This run uses the ASAP7 PDK with modified .lib files. The gates' delay, capacitance and power values were changed, so the results differ from those of the original ASAP7. The other PDK files (.lef, .gds, wire RC) are unchanged.

$ cat src/rtl/pipeline_pkg.sv
// Shared pipeline definitions: MIPS opcode constants, the hazard FSM state
// type and small opcode-class helpers used by the ID-stage hazard logic.
package pipeline_pkg;

    localparam logic [5:0] OP_RTYPE = 6'h00;
    localparam logic [5:0] OP_BEQ   = 6'h04;
    localparam logic [5:0] OP_BNE   = 6'h05;
    localparam logic [5:0] OP_LW    = 6'h23;
    localparam logic [5:0] OP_SW    = 6'h2B;

    typedef enum logic {
        RUN     = 1'b0,
        BR_HOLD = 1'b1
    } state_e;

    // Instructions that read rt as a source operand (for lw, rt is a destination).
    function automatic logic op_uses_rt(input logic [5:0] op);
        return (op == OP_RTYPE) || (op == OP_SW) || (op == OP_BEQ) || (op == OP_BNE);
    endfunction

    function automatic logic op_is_branch(input logic [5:0] op);
        return (op == OP_BEQ) || (op == OP_BNE);
    endfunction

endpackage

$ cat src/rtl/hazard_match.sv
// Source-operand comparator: does an in-flight destination register feed
// the instruction in ID? Register 0 is hardwired and never matches.
module hazard_match
    import pipeline_pkg::*;
(
    input  logic [4:0] dest_i,
    input  logic [4:0] rs_i,
    input  logic [4:0] rt_i,
    input  logic       uses_rt_i,
    output logic       match_o
);

    // A nonzero destination matching rs, or rt when rt is actually read.
    always_comb begin
        match_o = (dest_i != 5'd0) &&
                  ((dest_i == rs_i) || (uses_rt_i && (dest_i == rt_i)));
    end

endmodule

$ cat src/rtl/hazard_stall_unit.sv
// ID-stage hazard detector: stalls PC/IFID and bubbles IDEX for load-use
// hazards and for ID-resolved branches whose operands are still in flight;
// flushes IFID on a taken branch/jump that is not stalled.
// Optional build macro: STALL_COUNTER_EN adds the saturating Stall_Count output.
//
// state   | meaning
// RUN     | normal decode; hazards evaluated combinationally
// BR_HOLD | second stall cycle of a branch that depends on a load in EX
module hazard_stall_unit
    import pipeline_pkg::*;
#(
    parameter int COUNT_WIDTH = 32
) (
    input  logic        CLOCK,
    input  logic        RESET_N,
    input  logic [31:0] Instruction_IN,
    input  logic [4:0]  IDEX_RegT,
    input  logic [4:0]  IDEX_RegD,
    input  logic        IDEX_MemRead,
    input  logic        IDEX_RegWrite,
    input  logic [4:0]  EXMEM_RegD,
    input  logic        EXMEM_MemRead,
    input  logic        Branch_Taken,
    output logic        PC_Write,
    output logic        IFID_Write,
    output logic        IDEX_Bubble,
    output logic        IFID_Flush,
    output logic        Stalled_Q
`ifdef STALL_COUNTER_EN
    ,
    output logic [COUNT_WIDTH-1:0] Stall_Count
`endif
);

    if (COUNT_WIDTH < 1) begin : g_bad_width
        $error("COUNT_WIDTH must be at least 1");
    end

    logic [5:0] op;
    logic [4:0] rs;
    logic [4:0] rt;
    logic       uses_rt;
    logic       is_branch;
    logic       unused_imm;

    assign op         = Instruction_IN[31:26];
    assign rs         = Instruction_IN[25:21];
    assign rt         = Instruction_IN[20:16];
    assign unused_imm = ^Instruction_IN[15:0];
    assign uses_rt    = op_uses_rt(op);
    assign is_branch  = op_is_branch(op);

    logic match_idex_t;
    logic match_idex_d;
    logic match_exmem_d;

    hazard_match u_match_idex_t (
        .dest_i    (IDEX_RegT),
        .rs_i      (rs),
        .rt_i      (rt),
        .uses_rt_i (uses_rt),
        .match_o   (match_idex_t)
    );

    hazard_match u_match_idex_d (
        .dest_i    (IDEX_RegD),
        .rs_i      (rs),
        .rt_i      (rt),
        .uses_rt_i (uses_rt),
        .match_o   (match_idex_d)
    );

    hazard_match u_match_exmem_d (
        .dest_i    (EXMEM_RegD),
        .rs_i      (rs),
        .rt_i      (rt),
        .uses_rt_i (uses_rt),
        .match_o   (match_exmem_d)
    );

    logic load_use;
    logic br_alu;
    logic br_load_near;
    logic br_load_far;

    assign load_use     = IDEX_MemRead && match_idex_t;
    assign br_alu       = is_branch && IDEX_RegWrite && !IDEX_MemRead && match_idex_d;
    assign br_load_near = is_branch && IDEX_MemRead && match_idex_t;
    assign br_load_far  = is_branch && EXMEM_MemRead && match_exmem_d;

    state_e state_q, state_d;
    logic   stall;

    // State register; reset abandons any pending branch hold.
    always_ff @(posedge CLOCK or negedge RESET_N) begin
        if (!RESET_N) begin
            state_q <= RUN;
        end else begin
            state_q <= state_d;
        end
    end

    // Next-state and stall decision.
    always_comb begin
        state_d = state_q;
        stall   = 1'b0;
        case (state_q)
            RUN: begin
                stall = load_use || br_alu || br_load_near || br_load_far;
                if (br_load_near) begin
                    state_d = BR_HOLD;
                end
            end
            BR_HOLD: begin
                stall   = 1'b1;
                state_d = RUN;
            end
            default: begin
                state_d = RUN;
            end
        endcase
    end

    // Pipeline controls; reset freezes the pipeline regardless of the FSM.
    always_comb begin
        PC_Write    = RESET_N && !stall;
        IFID_Write  = RESET_N && !stall;
        IDEX_Bubble = !RESET_N || stall;
        IFID_Flush  = RESET_N && Branch_Taken && (state_q == RUN) && !stall;
    end

    // One-cycle-delayed stall indication.
    always_ff @(posedge CLOCK or negedge RESET_N) begin
        if (!RESET_N) begin
            Stalled_Q <= 1'b0;
        end else begin
            Stalled_Q <= stall;
        end
    end

`ifdef STALL_COUNTER_EN
    logic [COUNT_WIDTH-1:0] count_q, count_d;

    // Saturating count of stall cycles; holds at all-ones rather than wrapping.
    always_comb begin
        count_d = count_q;
        if (stall && (count_q != {COUNT_WIDTH{1'b1}})) begin
            count_d = count_q + {{(COUNT_WIDTH-1){1'b0}}, 1'b1};
        end
    end

    // Counter register.
    always_ff @(posedge CLOCK or negedge RESET_N) begin
        if (!RESET_N) begin
            count_q <= '0;
        end else begin
            count_q <= count_d;
        end
    end

    assign Stall_Count = count_q;
`endif

endmodule

$ cat config.mk
export PLATFORM = asap7
export DESIGN_NAME = hazard_stall_unit
export DESIGN_NICKNAME = d
export VERILOG_FILES = /design/src/rtl/pipeline_pkg.sv /design/src/rtl/hazard_match.sv /design/src/rtl/hazard_stall_unit.sv
export SDC_FILE = /design/constraint.sdc
export NUM_CORES = 1
export LEC_CHECK = 0
export ABC_AREA = 1
export BC_NLDM_LIB_FILES = /design/modified/asap7sc7p5t_AO_RVT_FF_nldm_211120.lib /design/modified/asap7sc7p5t_INVBUF_RVT_FF_nldm_220122.lib /design/modified/asap7sc7p5t_OA_RVT_FF_nldm_211120.lib /design/modified/asap7sc7p5t_SIMPLE_RVT_FF_nldm_211120.lib /design/modified/asap7sc7p5t_SEQ_RVT_FF_nldm_220123.lib
export BUFFER_PORTS_ARGS = -buffer_cell BUFx3_ASAP7_75t_R
export CAP_MARGIN = 10
export CORE_MARGIN = 2
export CORE_UTILIZATION = 49
export CORNER = BC
export DETAILED_ROUTE_END_ITERATION = 8
export PLACE_DENSITY = 0.95
export SLEW_MARGIN = 30
export SYNTH_ARGS = -nofsm -noshare
export SYNTH_HDL_FRONTEND = slang
export SYNTH_HIERARCHICAL = 1
export SYNTH_MINIMUM_KEEP_SIZE = 0
export SYNTH_SLANG_ARGS = --single-unit
$ cat constraint.sdc
# times in ps, capacitances in fF
create_clock -name CLOCK -period 323 [get_ports CLOCK]
set_input_delay 32.3 -clock CLOCK [delete_from_list [all_inputs] [get_ports CLOCK]]
set_output_delay 32.3 -clock CLOCK [all_outputs]
set_load 0.5 [all_outputs]
$ cat asap7_excerpts/config.mk
# Some lines of asap7/config.mk
# The design's config.mk overrides what is set with ?=.
export DONT_USE_CELLS          = *x1p*_ASAP7* *xp*_ASAP7*
export DONT_USE_CELLS          += SDF* ICG*
export IO_PLACER_H             ?= M4
export IO_PLACER_V             ?= M5
export PLACE_DENSITY ?= 0.60
export MIN_ROUTING_LAYER       ?= M2
export MIN_CLK_ROUTING_LAYER   ?= M4
export MAX_ROUTING_LAYER       ?= M7
$ cat asap7_excerpts/tech.lef
# Some lines of asap7/lef/asap7_tech_1x_201209.lef
LAYER M2
  TYPE ROUTING ;
  DIRECTION HORIZONTAL ;
  WIDTH 0.018 ;
  PITCH 0.045 0.036 ;
END M2
LAYER M3
  TYPE ROUTING ;
  DIRECTION VERTICAL ;
  PITCH 0.036 ;
  WIDTH 0.018 ;
END M3
LAYER M4
  TYPE ROUTING ;
  DIRECTION HORIZONTAL ;
  PITCH 0.048 ;
  WIDTH 0.024 ;
END M4
LAYER M5
  TYPE ROUTING ;
  DIRECTION VERTICAL ;
  PITCH 0.048 ;
  WIDTH 0.024 ;
END M5
LAYER M6
  TYPE ROUTING ;
  DIRECTION HORIZONTAL ;
  PITCH 0.064 ;
  WIDTH 0.032 ;
END M6
LAYER M7
  TYPE ROUTING ;
  DIRECTION VERTICAL ;
  PITCH 0.064 ;
  WIDTH 0.032 ;
  TYPE ROUTING ;
  DIRECTION VERTICAL ;
END M7
# Some lines of asap7/lef/asap7sc7p5t_28_R_1x_220121a.lef
SITE asap7sc7p5t
  CLASS CORE ;
  SIZE 0.054 BY 0.270 ;
END asap7sc7p5t
$ cat asap7_excerpts/setRC.tcl
# Some lines of asap7/setRC.tcl
# kohm/um and fF/um, for estimates until the routed wires are extracted.
set_layer_rc -layer M2 -resistance 4.62311E-02 -capacitance 1.84542E-01
set_layer_rc -layer M3 -resistance 3.63251E-02 -capacitance 1.53955E-01
set_layer_rc -layer M4 -resistance 2.03083E-02 -capacitance 1.89434E-01
set_layer_rc -layer M5 -resistance 1.93005E-02 -capacitance 1.71593E-01
set_layer_rc -layer M6 -resistance 1.18619E-02 -capacitance 1.76146E-01
set_layer_rc -layer M7 -resistance 1.25311E-02 -capacitance 1.47030E-01
set_wire_rc -signal -resistance 3.23151E-02 -capacitance 1.73323E-01
set_wire_rc -clock -resistance 5.13971E-02 -capacitance 1.44549E-01
$ cat asap7_excerpts/modified/cells.lib
/* modified .lib (not the original values) */
/* Excerpt of the modified library that the flow read. It holds, for a selection of cell families,
   the type with the most instances after synthesis of run 1. Some cells of the worst setup path
   after layout of run 1 are included. Some of that path's arcs have their delay table, with only
   the index points near the path's slews and loads. Of an arc's conditions, only those that set its
   delay on the path are kept. Further tables are examples, with their first few index points only.
   Units and nominal conditions, the same in each file, are given once. Other cells, attributes and
   tables are omitted. */
/* /design/modified/asap7sc7p5t_AO_RVT_FF_nldm_211120.lib (modified) */
library (asap7sc7p5t_AO_RVT_FF_nldm_211120) {
  delay_model : table_lookup;
  capacitive_load_unit (1,ff);
  leakage_power_unit : "1pW";
  time_unit : "1ps";
  voltage_unit : "1V";
  input_threshold_pct_fall : 50;
  input_threshold_pct_rise : 50;
  nom_voltage : 0.77;
  output_threshold_pct_fall : 50;
  output_threshold_pct_rise : 50;
  slew_lower_threshold_pct_fall : 10;
  slew_lower_threshold_pct_rise : 10;
  slew_upper_threshold_pct_fall : 90;
  slew_upper_threshold_pct_rise : 90;
  lu_table_template (delay_template_7x7_x1) {
    variable_1 : input_net_transition;
    variable_2 : total_output_net_capacitance;
  }
  cell (AOI21x1_ASAP7_75t_R) {
    area : 0.11664;
    leakage_power () {
      value : 134.924;
    }
    pin (Y) {
      direction : output;
      function : "(!A1 * !B) + (!A2 * !B)";
      max_capacitance : 23.04;
      timing () {
        related_pin : "B";
        timing_sense : negative_unate;
        timing_type : combinational;
        when : "(A1 * !A2)";
        cell_fall (delay_template_7x7_x1) {
          index_1 ("5, 10, 20, 40");
          index_2 ("0.72, 1.44");
          values ( \
            "6.55567, 8.25873", \
            "8.17569, 10.2338", \
            "10.303, 12.9698", \
            "13.0634, 16.5785" \
          );
        }
      }
    }
    pin (A1) {
      direction : input;
      capacitance : 0.929842;
    }
    pin (A2) {
      direction : input;
      capacitance : 0.817327;
    }
    pin (B) {
      direction : input;
      capacitance : 0.931215;
    }
  }
}
/* /design/modified/asap7sc7p5t_INVBUF_RVT_FF_nldm_220122.lib (modified) */
library (asap7sc7p5t_INVBUF_RVT_FF_nldm_211120) {
  lu_table_template (delay_template_7x7_x1) {
    variable_1 : input_net_transition;
    variable_2 : total_output_net_capacitance;
  }
  power_lut_template (power_template_7x7_x1) {
    variable_1 : input_transition_time;
    variable_2 : total_output_net_capacitance;
  }
  cell (BUFx2_ASAP7_75t_R) {
    area : 0.0729;
    leakage_power () {
      value : 102.635;
    }
    pin (Y) {
      direction : output;
      function : "A";
      max_capacitance : 92.16;
    }
    pin (A) {
      direction : input;
      capacitance : 0.478945;
    }
  }
  cell (BUFx3_ASAP7_75t_R) {
    area : 0.08748;
    pin (Y) {
      direction : output;
      function : "A";
      max_capacitance : 92.16;
      timing () {
        related_pin : "A";
        timing_sense : positive_unate;
        timing_type : combinational;
        cell_fall (delay_template_7x7_x1) {
          index_1 ("10, 20, 40");
          index_2 ("1.44, 2.88");
          values ( \
            "13.9271, 15.5548", \
            "17.0422, 18.6661", \
            "21.6715, 23.4254" \
          );
        }
      }
    }
    pin (A) {
      direction : input;
      capacitance : 0.575616;
    }
  }
  cell (INVx1_ASAP7_75t_R) {
    area : 0.04374;
    leakage_power () {
      value : 27.0714;
    }
    pin (Y) {
      direction : output;
      function : "!A";
      max_capacitance : 46.08;
      timing () {
        related_pin : "A";
        timing_sense : negative_unate;
        timing_type : combinational;
        cell_rise (delay_template_7x7_x1) {
          index_1 ("10, 20");
          index_2 ("0.72, 1.44, 2.88");
          values ( \
            "8.00181, 10.6146, 15.2317", \
            "10.5105, 13.9811, 19.4499" \
          );
        }
      }
      internal_power () {
        related_pin : "A";
        rise_power (power_template_7x7_x1) {
          index_1 ("5, 10, 20");
          index_2 ("0.72, 1.44");
          values ( \
            "0.224804, 0.231528", \
            "0.216448, 0.220494", \
            "0.219367, 0.220948" \
          );
        }
      }
    }
    pin (A) {
      direction : input;
      capacitance : 0.779436;
    }
  }
}
/* /design/modified/asap7sc7p5t_OA_RVT_FF_nldm_211120.lib (modified) */
library (asap7sc7p5t_OA_RVT_FF_nldm_211120) {
  lu_table_template (delay_template_7x7_x1) {
    variable_1 : input_net_transition;
    variable_2 : total_output_net_capacitance;
  }
  cell (OAI21x1_ASAP7_75t_R) {
    area : 0.11664;
    leakage_power () {
      value : 82.4171;
    }
    pin (Y) {
      direction : output;
      function : "(!A1 * !A2) + (!B)";
      max_capacitance : 46.08;
      timing () {
        related_pin : "B";
        timing_sense : negative_unate;
        timing_type : combinational;
        when : "(!A1 * A2)";
        cell_fall (delay_template_7x7_x1) {
          index_1 ("5, 10, 20");
          index_2 ("0.72, 1.44, 2.88");
          values ( \
            "6.73578, 8.34533, 11.4358", \
            "8.17332, 9.83561, 12.9126", \
            "10.1534, 12.3258, 15.9951" \
          );
        }
      }
    }
    pin (A1) {
      direction : input;
      capacitance : 1.33835;
    }
    pin (A2) {
      direction : input;
      capacitance : 1.16523;
    }
    pin (B) {
      direction : input;
      capacitance : 1.4892;
    }
  }
}
/* /design/modified/asap7sc7p5t_SIMPLE_RVT_FF_nldm_211120.lib (modified) */
library (asap7sc7p5t_SIMPLE_RVT_FF_nldm_250407) {
  lu_table_template (delay_template_7x7) {
    variable_1 : input_net_transition;
    variable_2 : total_output_net_capacitance;
  }
  power_lut_template (power_template_7x7) {
    variable_1 : input_transition_time;
    variable_2 : total_output_net_capacitance;
  }
  cell (AND2x2_ASAP7_75t_R) {
    area : 0.08748;
    cell_leakage_power : 137.998;
    leakage_power () {
      value : 137.998;
    }
    pin (Y) {
      direction : output;
      function : "(A * B)";
      max_capacitance : 92.16;
    }
    pin (A) {
      direction : input;
      capacitance : 0.503319;
    }
    pin (B) {
      direction : input;
      capacitance : 0.51354;
    }
  }
  cell (AND3x4_ASAP7_75t_R) {
    area : 0.20412;
    pin (Y) {
      direction : output;
      function : "(A * B * C)";
      max_capacitance : 184.32;
      timing () {
        related_pin : "A";
        timing_sense : positive_unate;
        timing_type : combinational;
        cell_fall (delay_template_7x7) {
          index_1 ("5, 10");
          index_2 ("2.88, 5.76, 11.52");
          values ( \
            "16.6689, 19.0911, 23.0993", \
            "18.2965, 20.7002, 24.7254" \
          );
        }
      }
    }
    pin (A) {
      direction : input;
      capacitance : 0.965881;
    }
    pin (B) {
      direction : input;
      capacitance : 0.926232;
    }
    pin (C) {
      direction : input;
      capacitance : 0.957809;
    }
  }
  cell (NAND2x1_ASAP7_75t_R) {
    area : 0.08748;
    cell_leakage_power : 70.1019;
    leakage_power () {
      value : 70.1019;
    }
    pin (Y) {
      direction : output;
      function : "(!A) + (!B)";
      max_capacitance : 46.08;
      internal_power () {
        related_pin : "B";
        rise_power (power_template_7x7) {
          index_1 ("5, 10");
          index_2 ("0.72, 1.44");
          values ( \
            "0.393668, 0.430406", \
            "0.359048, 0.390923" \
          );
        }
      }
    }
    pin (A) {
      direction : input;
      capacitance : 0.938713;
    }
    pin (B) {
      direction : input;
      capacitance : 0.940078;
    }
  }
  cell (NAND3x1_ASAP7_75t_R) {
    area : 0.16038;
    pin (Y) {
      direction : output;
      function : "(!A) + (!B) + (!C)";
      max_capacitance : 46.08;
      timing () {
        related_pin : "C";
        timing_sense : negative_unate;
        timing_type : combinational;
        cell_rise (delay_template_7x7) {
          index_1 ("10, 20");
          index_2 ("0.72, 1.44");
          values ( \
            "14.8775, 17.3246", \
            "18.9001, 21.3989" \
          );
        }
      }
    }
    pin (A) {
      direction : input;
      capacitance : 1.23599;
    }
    pin (B) {
      direction : input;
      capacitance : 1.20231;
    }
    pin (C) {
      direction : input;
      capacitance : 1.16007;
    }
  }
  cell (NOR2x2_ASAP7_75t_R) {
    area : 0.1458;
    cell_leakage_power : 88.9959;
    leakage_power () {
      value : 88.9959;
    }
    pin (Y) {
      direction : output;
      function : "(!A * !B)";
      max_capacitance : 92.16;
      timing () {
        related_pin : "A";
        timing_sense : negative_unate;
        timing_type : combinational;
        cell_rise (delay_template_7x7) {
          index_1 ("5, 10, 20");
          index_2 ("1.44, 2.88");
          values ( \
            "10.586, 13.5747", \
            "12.4488, 15.5415", \
            "14.8542, 18.5537" \
          );
        }
      }
    }
    pin (A) {
      direction : input;
      capacitance : 2.29806;
    }
    pin (B) {
      direction : input;
      capacitance : 2.42697;
    }
  }
  cell (TIEHIx1_ASAP7_75t_R) {
    area : 0.04374;
    cell_leakage_power : 0.709174;
    leakage_power () {
      value : 0.709174;
    }
    pin (H) {
      direction : output;
      function : "1";
    }
  }
  cell (XNOR2x1_ASAP7_75t_R) {
    area : 0.17496;
    cell_leakage_power : 156.314;
    leakage_power () {
      value : 156.314;
    }
    pin (Y) {
      direction : output;
      function : "(A * B) + (!A * !B)";
      max_capacitance : 46.08;
      timing () {
        related_pin : "A";
        timing_sense : non_unate;
        timing_type : combinational;
        cell_rise (delay_template_7x7) {
          index_1 ("5, 10, 20");
          index_2 ("0.72, 1.44");
          values ( \
            "8.08061, 10.2398", \
            "9.78989, 11.9084", \
            "12.4888, 15.115" \
          );
        }
      }
      internal_power () {
        related_pin : "B";
        rise_power (power_template_7x7) {
          index_1 ("5, 10");
          index_2 ("0.72, 1.44");
          values ( \
            "0.755109, 0.758318", \
            "0.745732, 0.750202" \
          );
        }
      }
    }
    pin (A) {
      direction : input;
      capacitance : 1.76528;
    }
    pin (B) {
      direction : input;
      capacitance : 1.7842;
    }
  }
}
/* /design/modified/asap7sc7p5t_SEQ_RVT_FF_nldm_220123.lib (modified) */
library (asap7sc7p5t_SEQ_RVT_FF_nldm_220123) {
  lu_table_template (delay_template_7x7) {
    variable_1 : input_net_transition;
    variable_2 : total_output_net_capacitance;
  }
  cell (DFFASRHQNx1_ASAP7_75t_R) {
    area : 0.37908;
    leakage_power () {
      value : 169.697;
    }
    pin (QN) {
      direction : output;
      function : "IQN";
      max_capacitance : 46.08;
      timing () {
        related_pin : "CLK";
        timing_sense : non_unate;
        timing_type : rising_edge;
        cell_rise (delay_template_7x7) {
          index_1 ("5, 10");
          index_2 ("0.72, 1.44, 2.88");
          values ( \
            "57.263, 62.7375, 71.7734", \
            "59.6115, 65.1016, 74.1418" \
          );
        }
      }
    }
    pin (CLK) {
      direction : input;
      capacitance : 0.558499;
    }
    pin (D) {
      direction : input;
      capacitance : 0.692006;
    }
    pin (RESETN) {
      direction : input;
      capacitance : 0.891229;
    }
    pin (SETN) {
      direction : input;
      capacitance : 1.29255;
    }
    ff (IQN,IQNN) {
      clear : "!SETN";
      clocked_on : "CLK";
      next_state : "!D";
      preset : "!RESETN";
    }
  }
}
# results with the modified .lib
# Yosys cells after proc, flatten, opt, wreduce, memory -nomap -nowiden
# Cells that the tools add are included.
# word_totals
elab_cells	51
output_inout_bits	5
regBits	2
in_bits	53
# classes
reduce_logical	36
eq_ne	9
n_bitwise	1
mux	3
# op_table
operator	n
$eq A5 B5 Y1	6
$logic_and A1 B1 Y1	18
$reduce_bool A5 Y1	3
$eq A6 B3 Y1 const B	2
$logic_or A1 B1 Y1	11
$eq A6 B6 Y1 const B	1
$logic_not A6 Y1	1
$pmux W1 S2	2
$logic_not A1 Y1	3
$mux W1	1
$not A1 Y1	1

# Logic depth before layout (Yosys ltp)
# Gate-level depths: netlist of run 1.
# logic_depth
depth_word	14
mapped_depth	13
mapped_depth_nobuf	13

# Modules after synthesis
# Netlist of run 1, hierarchy kept.
# by_module_without_submodules
mod	area_per_inst_um2	cells_each	n_inst	seq_area_each_um2
hazard_match	3.018	27	3	0.000
hazard_stall_unit	3.616	33	1	0.758

# Worst setup path before layout of run 1
# OpenSTA, ideal clock, no wires.
# synth_timing
path_kind	input-to-output
from	in Instruction_IN[29]
to	out PC_Write
required_ps	290.7
stages	13
arrival_ps	198.7
path_buffers	1
setup_slack_ps	92.0
cell_sequence	INVx3 -> AND2x4 -> AND3x4 -> INVx1 -> OAI21x1 -> INVx1 -> AOI21x1 -> NAND3x1 -> AOI21x1 -> NAND2x1 -> OAI21x1 -> AOI211x1 -> BUFx2
# synth_via
elab_chain_cells	14
word_cells_on_any_way	31
classes_between	eq/ne (3); mux (1); reduce/logical (27)
# synth_lines
element	line	rtl
start, declared	hazard_stall_unit.sv:16	input logic [31:0] Instruction_IN,
$eq A6 B6 Y1 / $logic_not A6 Y1 (equally long branches)	pipeline_pkg.sv:18	return (op == OP_RTYPE) || (op == OP_SW) || (op == OP_BEQ) || (op == OP_BNE);
$logic_or A1 B1 Y1 (2 in a row)	pipeline_pkg.sv:18	
$logic_or A1 B1 Y1 (*)	pipeline_pkg.sv:18	
named net uses_rt	hazard_stall_unit.sv:42	logic uses_rt;
$logic_and A1 B1 Y1 (*)	hazard_match.sv:16	((dest_i == rs_i) || (uses_rt_i && (dest_i == rt_i)));
$logic_or A1 B1 Y1 (*)	hazard_match.sv:16	
$logic_and A1 B1 Y1 (*)	hazard_match.sv:15	match_o = (dest_i != 5'd0) &&
named net match_idex_d	hazard_stall_unit.sv:54	logic match_idex_d;
$logic_and A1 B1 Y1 (*)	hazard_stall_unit.sv:87	assign br_alu = is_branch && IDEX_RegWrite && !IDEX_MemRead && match_idex_d;
$logic_or A1 B1 Y1 (*) (3 in a row)	hazard_stall_unit.sv:109	stall = load_use || br_alu || br_load_near || br_load_far;
$pmux W1 S2 (*)	hazard_stall_unit.sv:107	case (state_q)
$logic_not A1 Y1 (*)	--	
$logic_and A1 B1 Y1 (*)	--	
end, declared	hazard_stall_unit.sv:24	output logic PC_Write,
# Mark *: on every way through the listed nets, which the timed path passes. The rest lies on a longest branch.

# Final worst setup path of run 1
# layout_timing
from	in Instruction_IN[29]
to	out IDEX_Bubble
# layout_via
elab_chain_cells	13
word_cells_on_any_way	30
classes_between	eq/ne (3); mux (1); reduce/logical (26)
# layout_lines
element	line	rtl
$eq A6 B6 Y1 / $logic_not A6 Y1 (equally long branches)	pipeline_pkg.sv:18	
$logic_or A1 B1 Y1 (2 in a row)	pipeline_pkg.sv:18	
$logic_or A1 B1 Y1 (*)	pipeline_pkg.sv:18	
named net uses_rt	hazard_stall_unit.sv:42	
$logic_and A1 B1 Y1 (*)	hazard_match.sv:16	
$logic_or A1 B1 Y1 (*)	hazard_match.sv:16	
$logic_and A1 B1 Y1 (*)	hazard_match.sv:15	
named net match_idex_t	hazard_stall_unit.sv:53	logic match_idex_t;
$logic_and A1 B1 Y1	hazard_stall_unit.sv:86	assign load_use = IDEX_MemRead && match_idex_t;
$logic_or A1 B1 Y1	hazard_stall_unit.sv:109	
$logic_or A1 B1 Y1 (*) (2 in a row)	hazard_stall_unit.sv:109	
$pmux W1 S2 (*)	hazard_stall_unit.sv:107	
$logic_or A1 B1 Y1 (*)	hazard_stall_unit.sv:128	IDEX_Bubble = !RESET_N || stall;
end, declared	hazard_stall_unit.sv:26	output logic IDEX_Bubble,
# Marked as above.

# The excerpt's cells in the synthesized netlist of run 1
# synth_cells_by_type
lib_cell	n	total_area_um2
XNOR2x1	27	4.724
INVx1	27	1.181
NAND2x1	13	1.137
AND2x2	9	0.787
AOI21x1	7	0.816
NAND3x1	3	0.481
OAI21x1	3	0.350
DFFASRHQNx1	2	0.758
AND3x4	1	0.204
NOR2x2	1	0.146
BUFx2	1	0.073
TIEHIx1	1	0.044
other types (11)	19	1.968
total	114	12.670

# Cell delays on the worst setup path of the routed design of run 1
# With extracted wires. A load is pins plus wire; the timer also models wire resistance, so a delay can differ from the table's value at that load.
# layout_launch
path_kind	input-to-output
input_arrival_ps	32.3
# layout_path_arcs
lib_cell	pins	edge_in_out	wire_delay_in_ps	in_slew_ps	load_fF	cell_delay_ps	out_arrival_ps
BUFx3	A -> Y	rise -> rise	0.1	0.2	2.39	11.2	43.6
INVx3	A -> Y	rise -> fall	0.3	8.3	3.29	7.6	51.5
AND2x4	A -> Y	fall -> fall	0.1	9.5	1.08	14.1	65.7
AND3x4	A -> Y	fall -> fall	0.1	4.8	3.88	17.3	83.0
INVx1	A -> Y	fall -> rise	0.3	10.2	1.53	10.9	94.2
OAI21x1	B -> Y	rise -> fall	0.1	14.4	2.65	13.7	108.0
INVx1	A -> Y	fall -> rise	0.2	18.3	0.99	11.3	119.5
AOI21x1	B -> Y	rise -> fall	0.1	13.3	1.21	10.4	130.0
NAND3x1	C -> Y	fall -> rise	0.1	14.6	0.88	17.3	147.3
AOI21x1	A2 -> Y	rise -> fall	0.1	19.3	1.45	12.5	159.9
AO21x1	A2 -> Y	fall -> fall	0.1	16.0	2.66	27.4	187.4
AOI21x1	B -> Y	fall -> rise	0.2	21.2	3.73	25.6	213.2
NAND2x2	B -> Y	rise -> fall	0.5	36.4	0.75	8.8	222.4
BUFx3	A -> Y	fall -> fall	0.1	11.8	0.84	13.8	236.3
# layout_capture
arrival_ps	236.4
required_ps	290.7
setup_slack_ps	54.3

# results with the modified .lib
==> flow_summary_export.csv, run 1 <==
group,metric,value,unit
route,wl_m2,103,µm
clock_network,cts_buffers,3,
route,routed-via-count,951,
clock_network,cts_resized,0,
timing,fin_tns_setup,0,ps
route,route.m4.wl,51,µm
clock_network,htree_levels,1,
clock_network,clk_latency,24,ps
placement,dp_hpwl,282.2,µm
cells_and_area,final_common_cell,"BUFx3",
setup_path,cp-end-kind,"output pin",
synthesis,netlist-cell-type-count,23,
synthesis,ys_warn_count,35,
setup_path,path_cells,"BUFx3, INVx3, AND2x4, AND3x4, INVx1, OAI21x1, INVx1, AOI21x1, NAND3x1, AOI21x1, AO21x1, AOI21x1, NAND2x2, BUFx3",
clock_network,cts_sinks,2,
timing,drv_slew,0,
clock_network,clk_pin_slew,6,ps
power_and_ir_drop,power_leakage,13.51,nW
die,num_io_pins,58,
setup_path,crit_required,291,ps
timing,timing.slew.headroom,88.63,%
die,die-area,82.52,µm²
route,dr.first_iter.drc_count,7,
synthesis,yosysTopAreaCell,"XNOR2x1",
setup_path,slowest_stage,"AO21x1",
setup_path,cpMostUsedCell,"AOI21x1",
clock_network,root_buffer,"BUFx2",
global_routing,grt_pass1_vias,1032,
synthesis,synth_top_cell_area_share,37.28,%
setup_path,startpoint,"Instruction_IN[29]",
placement,dp_cells,191,
synthesis,async_flop_share,100.0,%
die,start_util,51.91,%
timing,whs,3.258,ps
global_routing,grt_pass1_wl,487,µm
setup_path,worst-setup-path-type,"input pin to output pin",
route,dr.pass1.iters,3,
global_routing,grt_max_degree,7,
synthesis,ys_seq_elements,2,
cells_and_area,final_cells,195,
timing,fin_skew,0.2584,ps
synthesis,syn-instance-count,114,
timing,finalSetupViolCount,0,
timing,worst_pin_slew,36.38,ps
synthesis,avgSynthCellArea,0.1111,µm²
placement,place_ws,54.73,ps
setup_path,arrival,236,ps
clock_network,post-cts-setup-buffers,0,
route,wl_m3,125,µm
worst_hold_path,hp-class,"input pin to asynchronous set/reset pin",
die,rows,18,
synthesis,synth_area_leaders,"XNOR2x1, INVx1, NAND2x1, AOI21x1, AND2x2",
die,coreArea,24.41,µm²
cells_and_area,drive_above_1_share,40.88,%
clock_network,clk_path_buf_depth,2,
timing,finalWorstSetupSlack,54.32,ps
placement,numPortBuffers,41,
clock_network,cts_tree,"done",
synthesis,synthFlopType,"DFFASRHQNx1",
setup_path,r2r-start,"state_q",
placement,gp_congestion,0.5381,
setup_path,cp_slowest_stage_delay,27,ps
cells_and_area,fin_util,71.98,%
route,routed_wl,293,µm
route,viasPerCell,4.877,
outcome,outcome,"completed",
timing,fin_crit,268.7,ps
setup_path,crit_path_max_fanout,5,
cells_and_area,fillers,138,
synthesis,synth_area,12.67,µm²
cells_and_area,layout_common_cells,"BUFx3, INVx1, XNOR2x1",
timing,max_freq,3722,MHz
timing,min_period_over_period,83.18,%
setup_path,startpoint_type,"input pin",
die,die_h,9.084,µm
die,die_w,9.084,µm
power_and_ir_drop,peakVddDrop,2144,µV
power_and_ir_drop,power_density,5285,nW/µm²
cells_and_area,regArea,0.7582,µm²
route,wl_per_cell,1.503,µm
global_routing,grt_remaining_overflow,0,
route,drc,0,
timing,rsz0062_at_grt,"no",
synthesis,ys_seq_area_share,5.984,%
cells_and_area,final_nets,214,
cells_and_area,num_antenna_cells,0,
clock_network,cts_hold_buf,1,
cells_and_area,multiInputGateArea,10.31,µm²
timing,hold_viol,0,
global_routing,grt_util_all_layers,4.703,%
route,drtAntennaViolNets,0,
run,cap_violations,0,
cells_and_area,areaGrowthSynthToFinish,38.67,%
## critical path, delay by kind of cell
kind	cells	cell delay, ps
AND/OR/NAND/NOR	4	57
AO/OA/AOI/OAI	5	90
buffers and inverters	5	55
## per-layer routing
metal	GRT usage, %	part of all wire, %
M7	0	0
M6	0	0
M5	1.343	4.4
M4	3.976	17
M3	8.937	43
M2	8.852	35
## worst paths after layout
| kind | endpoint | slack [ps] | cells after the start |
|---|---|---|---|
| max | IDEX_Bubble | 54 | 14 |
| max in group asynchronous | state_q | 305 | 2 |
| min | Stalled_Q | 3 | 2 |
| max reg2reg | Stalled_Q | 172 | 4 |
| min reg2reg | state_q | 66 | 1 |
| min in group CLOCK | state_q | 14 | 2 |
## logic make-up (layout without fill, tap and decap cells)
kind of cell / Yosys count / after routing / share of synthesized area, %
flops: 2 / 2 / 5.984
buf+inv: 33 / 77 / 12.31
other cells: 1 / 2 / 0.3452
simple gates: 37 / 37 / 30.61
xor+xnor: 27 / 27 / 37.28
compound gates: 14 / 14 / 13.46
## state kept, by name (all words and copies together), names as in the netlist
| register | count |
|---|---|
| Stalled_Q | 1 |
| state_q | 1 |
## Yosys cell counts (2+ instances only)
library cell and number:
DFFASRHQNx1 2, AOI21x1 7, AND2x2 9, AOI211x1 2
OAI21x1 3, NAND2x1 13, INVx2 4, NAND3x1 3
INVx1 27, AND3x1 3, XNOR2x1 27, AND5x1 3
## where the power goes
group | internal (W) | total (W) | switching (W)
clock network | 0.0000142 | 0.0000194 | 0.00000527
registers | 0.00000685 | 0.00000688 | 0.0000000364
logic | 0.0000399 | 0.0000665 | 0.0000266
## final cells by class
type                       instances  area share [%]
timing repair buffer              42           20.83
sequential                         2           4.315
clock buffer                       3           1.245
tie                                2          0.4979
inverter                          32           8.465
tap                               36           5.975
multi-input combinational         78           58.67
## metrics by stage
stage	instance area, µm²	total power, W
3_3_place_gp	17.28	0.00007223
5_1_grt	17.57	0.00009632
6_report	17.57	0.00009285
4_1_cts	17.57	0.00009340
3_5_place_dp	17.28	0.00007346
2_1_floorplan	12.71	0.00004329
Note: power is estimated with default switching activity, not from simulation.
==> run 2, diff against run 1 <==
--- a/config.mk
+++ b/config.mk
@@ -10,10 +10,10 @@
 export BUFFER_PORTS_ARGS = -buffer_cell BUFx3_ASAP7_75t_R
 export CAP_MARGIN = 10
 export CORE_MARGIN = 2
-export CORE_UTILIZATION = 49
+export CORE_UTILIZATION = 41
 export CORNER = BC
 export DETAILED_ROUTE_END_ITERATION = 8
-export PLACE_DENSITY = 0.95
+export PLACE_DENSITY = 0.86
 export SLEW_MARGIN = 30
 export SYNTH_ARGS = -nofsm -noshare
 export SYNTH_HDL_FRONTEND = slang
==> constraint.sdc (replaced) <==
# times in ps, capacitances in fF
create_clock -name CLOCK -period 237 [get_ports CLOCK]
set_input_delay 23.7 -clock CLOCK [delete_from_list [all_inputs] [get_ports CLOCK]]
set_output_delay 23.7 -clock CLOCK [all_outputs]
set_load 0.5 [all_outputs]
# results with the modified .lib
==> flow_summary_export.csv, run 2 (same netlist as run 1, synthesis figures left out) <==
group,metric,value,unit
setup_path,worst-setup-path-type,"input pin to output pin",
clock_network,clk_pin_slew,5,ps
clock_network,clk_latency,24,ps
cells_and_area,areaGrowthSynthToFinish,43.84,%
timing,min_period_over_period,97.18,%
clock_network,root_buffer,"BUFx2",
clock_network,cts_sinks,2,
cells_and_area,final_common_cell,"BUFx3",
power_and_ir_drop,power,0.0001296,W
setup_path,crit_path_end,"IDEX_Bubble",
timing,worst_pin_slew,31.85,ps
timing,max_freq,4342,MHz
placement,numPortBuffers,41,
die,num_io_pins,58,
timing,fin_crit,230.3,ps
die,coreArea,27.98,µm²
worst_hold_path,hp-class,"input pin to flop",
clock_network,cts_tree,"done",
route,drc,0,
route,dr.pass1.iters,2,
timing,drv_slew,0,
die,die-area,91.37,µm²
global_routing,grt_util_all_layers,4.202,%
route,drtAntennaViolNets,0,
timing,whs,5.842,ps
setup_path,reg2reg_slack,82,ps
clock_network,htree_levels,1,
placement,placed_cell_area,17.60,µm²
power_and_ir_drop,peakVddDrop,3914,µV
global_routing,grt_pass1_vias,1078,
setup_path,rr_endpoint,"Stalled_Q",
power_and_ir_drop,power_density,7110,nW/µm²
route,routed_wl,308,µm
clock_network,cts_buffers,3,
cells_and_area,regArea,0.7582,µm²
route,viasPerCell,4.925,
timing,fin_skew,0.06939,ps
cells_and_area,reg_top3,"Stalled_Q (1), state_q (1)",
setup_path,startpoint,"Instruction_IN[29]",
clock_network,clk_path_buf_depth,2,
run,cap_violations,0,
placement,dp_hpwl,294.5,µm
timing,rsz0062_at_grt,"yes",
die,start_util,45.28,%
cells_and_area,final_cells,201,
cells_and_area,drive_above_1_share,43.56,%
route,routed-via-count,990,
global_routing,grt_max_degree,7,
setup_path,arrival,207,ps
setup_path,startpoint_type,"input pin",
setup_path,cp-end-kind,"output pin",
global_routing,grt_remaining_overflow,0,
die,die_h,9.559,µm
cells_and_area,num_antenna_cells,0,
setup_path,crit_path_max_fanout,3,
timing,fin_tns_setup,0,ps
timing,finalSetupViolCount,0,
cells_and_area,multiInputGateArea,10.32,µm²
clock_network,post-cts-setup-buffers,0,
cells_and_area,layout_common_cells,"BUFx3, XNOR2x1, INVx1",
outcome,outcome,"completed",
setup_path,r2r-start,"state_q",
setup_path,worstRegToRegCells,5,
cells_and_area,design_area,18.23,µm²
placement,gp_congestion,0.5559,
placement,dp_cells,196,
die,rows,19,
timing,timing.slew.headroom,90.05,%
route,wl_per_cell,1.532,µm
cells_and_area,fillers,164,
die,die_w,9.559,µm
route,dr.first_iter.drc_count,1,
cells_and_area,final_nets,218,
setup_path,crit_required,213,ps
global_routing,grt_pass1_wl,487,µm
power_and_ir_drop,power_leakage,14.32,nW
timing,hold_viol,0,
run 2: worst min-delay path by stage:
| stage | endpoint | slack, ps | from | depth (start not counted) |
|---|---|---|---|---|
| 2_1_floorplan | Stalled_Q | -3 | RESET_N | 0 |
| 3_3_place_gp | Stalled_Q | 11 | RESET_N | 1 |
| 3_5_place_dp | Stalled_Q | 11 | RESET_N | 1 |
| 4_1_cts | state_q | 6 | IDEX_MemRead | 2 |
| 5_1_grt | state_q | 5 | IDEX_MemRead | 2 |
| 6_report | state_q | 6 | IDEX_MemRead | 2 |
run 2: timing repair:
item,4_1_cts,5_1_grt
pin swaps,6,7
hold buffers,2,0
cloned,0,0
resized for setup,2,5
endpoints found under the setup margin,1,4
hold endpoints to repair,2,0
run 2: routing by layer:
| metal | global-route usage, % | wire [µm] |
|---|---|---|
| M2 | 8.049 | 114 |
| M4 | 3.986 | 54 |
| M5 | 0.7336 | 7 |
| M3 | 7.872 | 132 |
| M7 | 0 | 0 |
| M6 | 0 | 0 |
run 2: worst max-delay path: stages:
cell	delay [ps]
BUFx3	12
INVx3	7
AND2x4	13
AND3x4	18
INVx2	7
OAI21x1	9
INVx1	11
AOI21x1	14
NAND3x1	10
AOI21x1	12
NAND2x1	11
OAI21x1	16
AOI21x1	19
NAND2x2	11
BUFx3	13
run 2: power breakdown:
part           internal (W)  switching, W   total [W]  leakage (nW)
clock network     0.0000193    0.00000710   0.0000264         0.154
registers        0.00000933  0.0000000490  0.00000938         0.177
logic             0.0000572     0.0000366   0.0000938          14.0
run 2: metrics by stage:
step / setup slack, ps / utilization, %
2_1_floorplan: 23.18 / -
3_3_place_gp: -5.179 / 62.90
3_5_place_dp: -6.176 / 62.90
4_1_cts: 1.408 / 64.30
5_1_grt: -5.250 / 65.14
6_report: 6.687 / 65.14
run 2: layout make-up:
cell class,count,share of cell area (%)
well taps,38,6.080
tie cells,2,0.4800
clock buffers,3,1.200
flip-flops and latches,2,4.160
multi-input cells,78,56.64
inverters,32,8.240
repair buffers,46,23.20
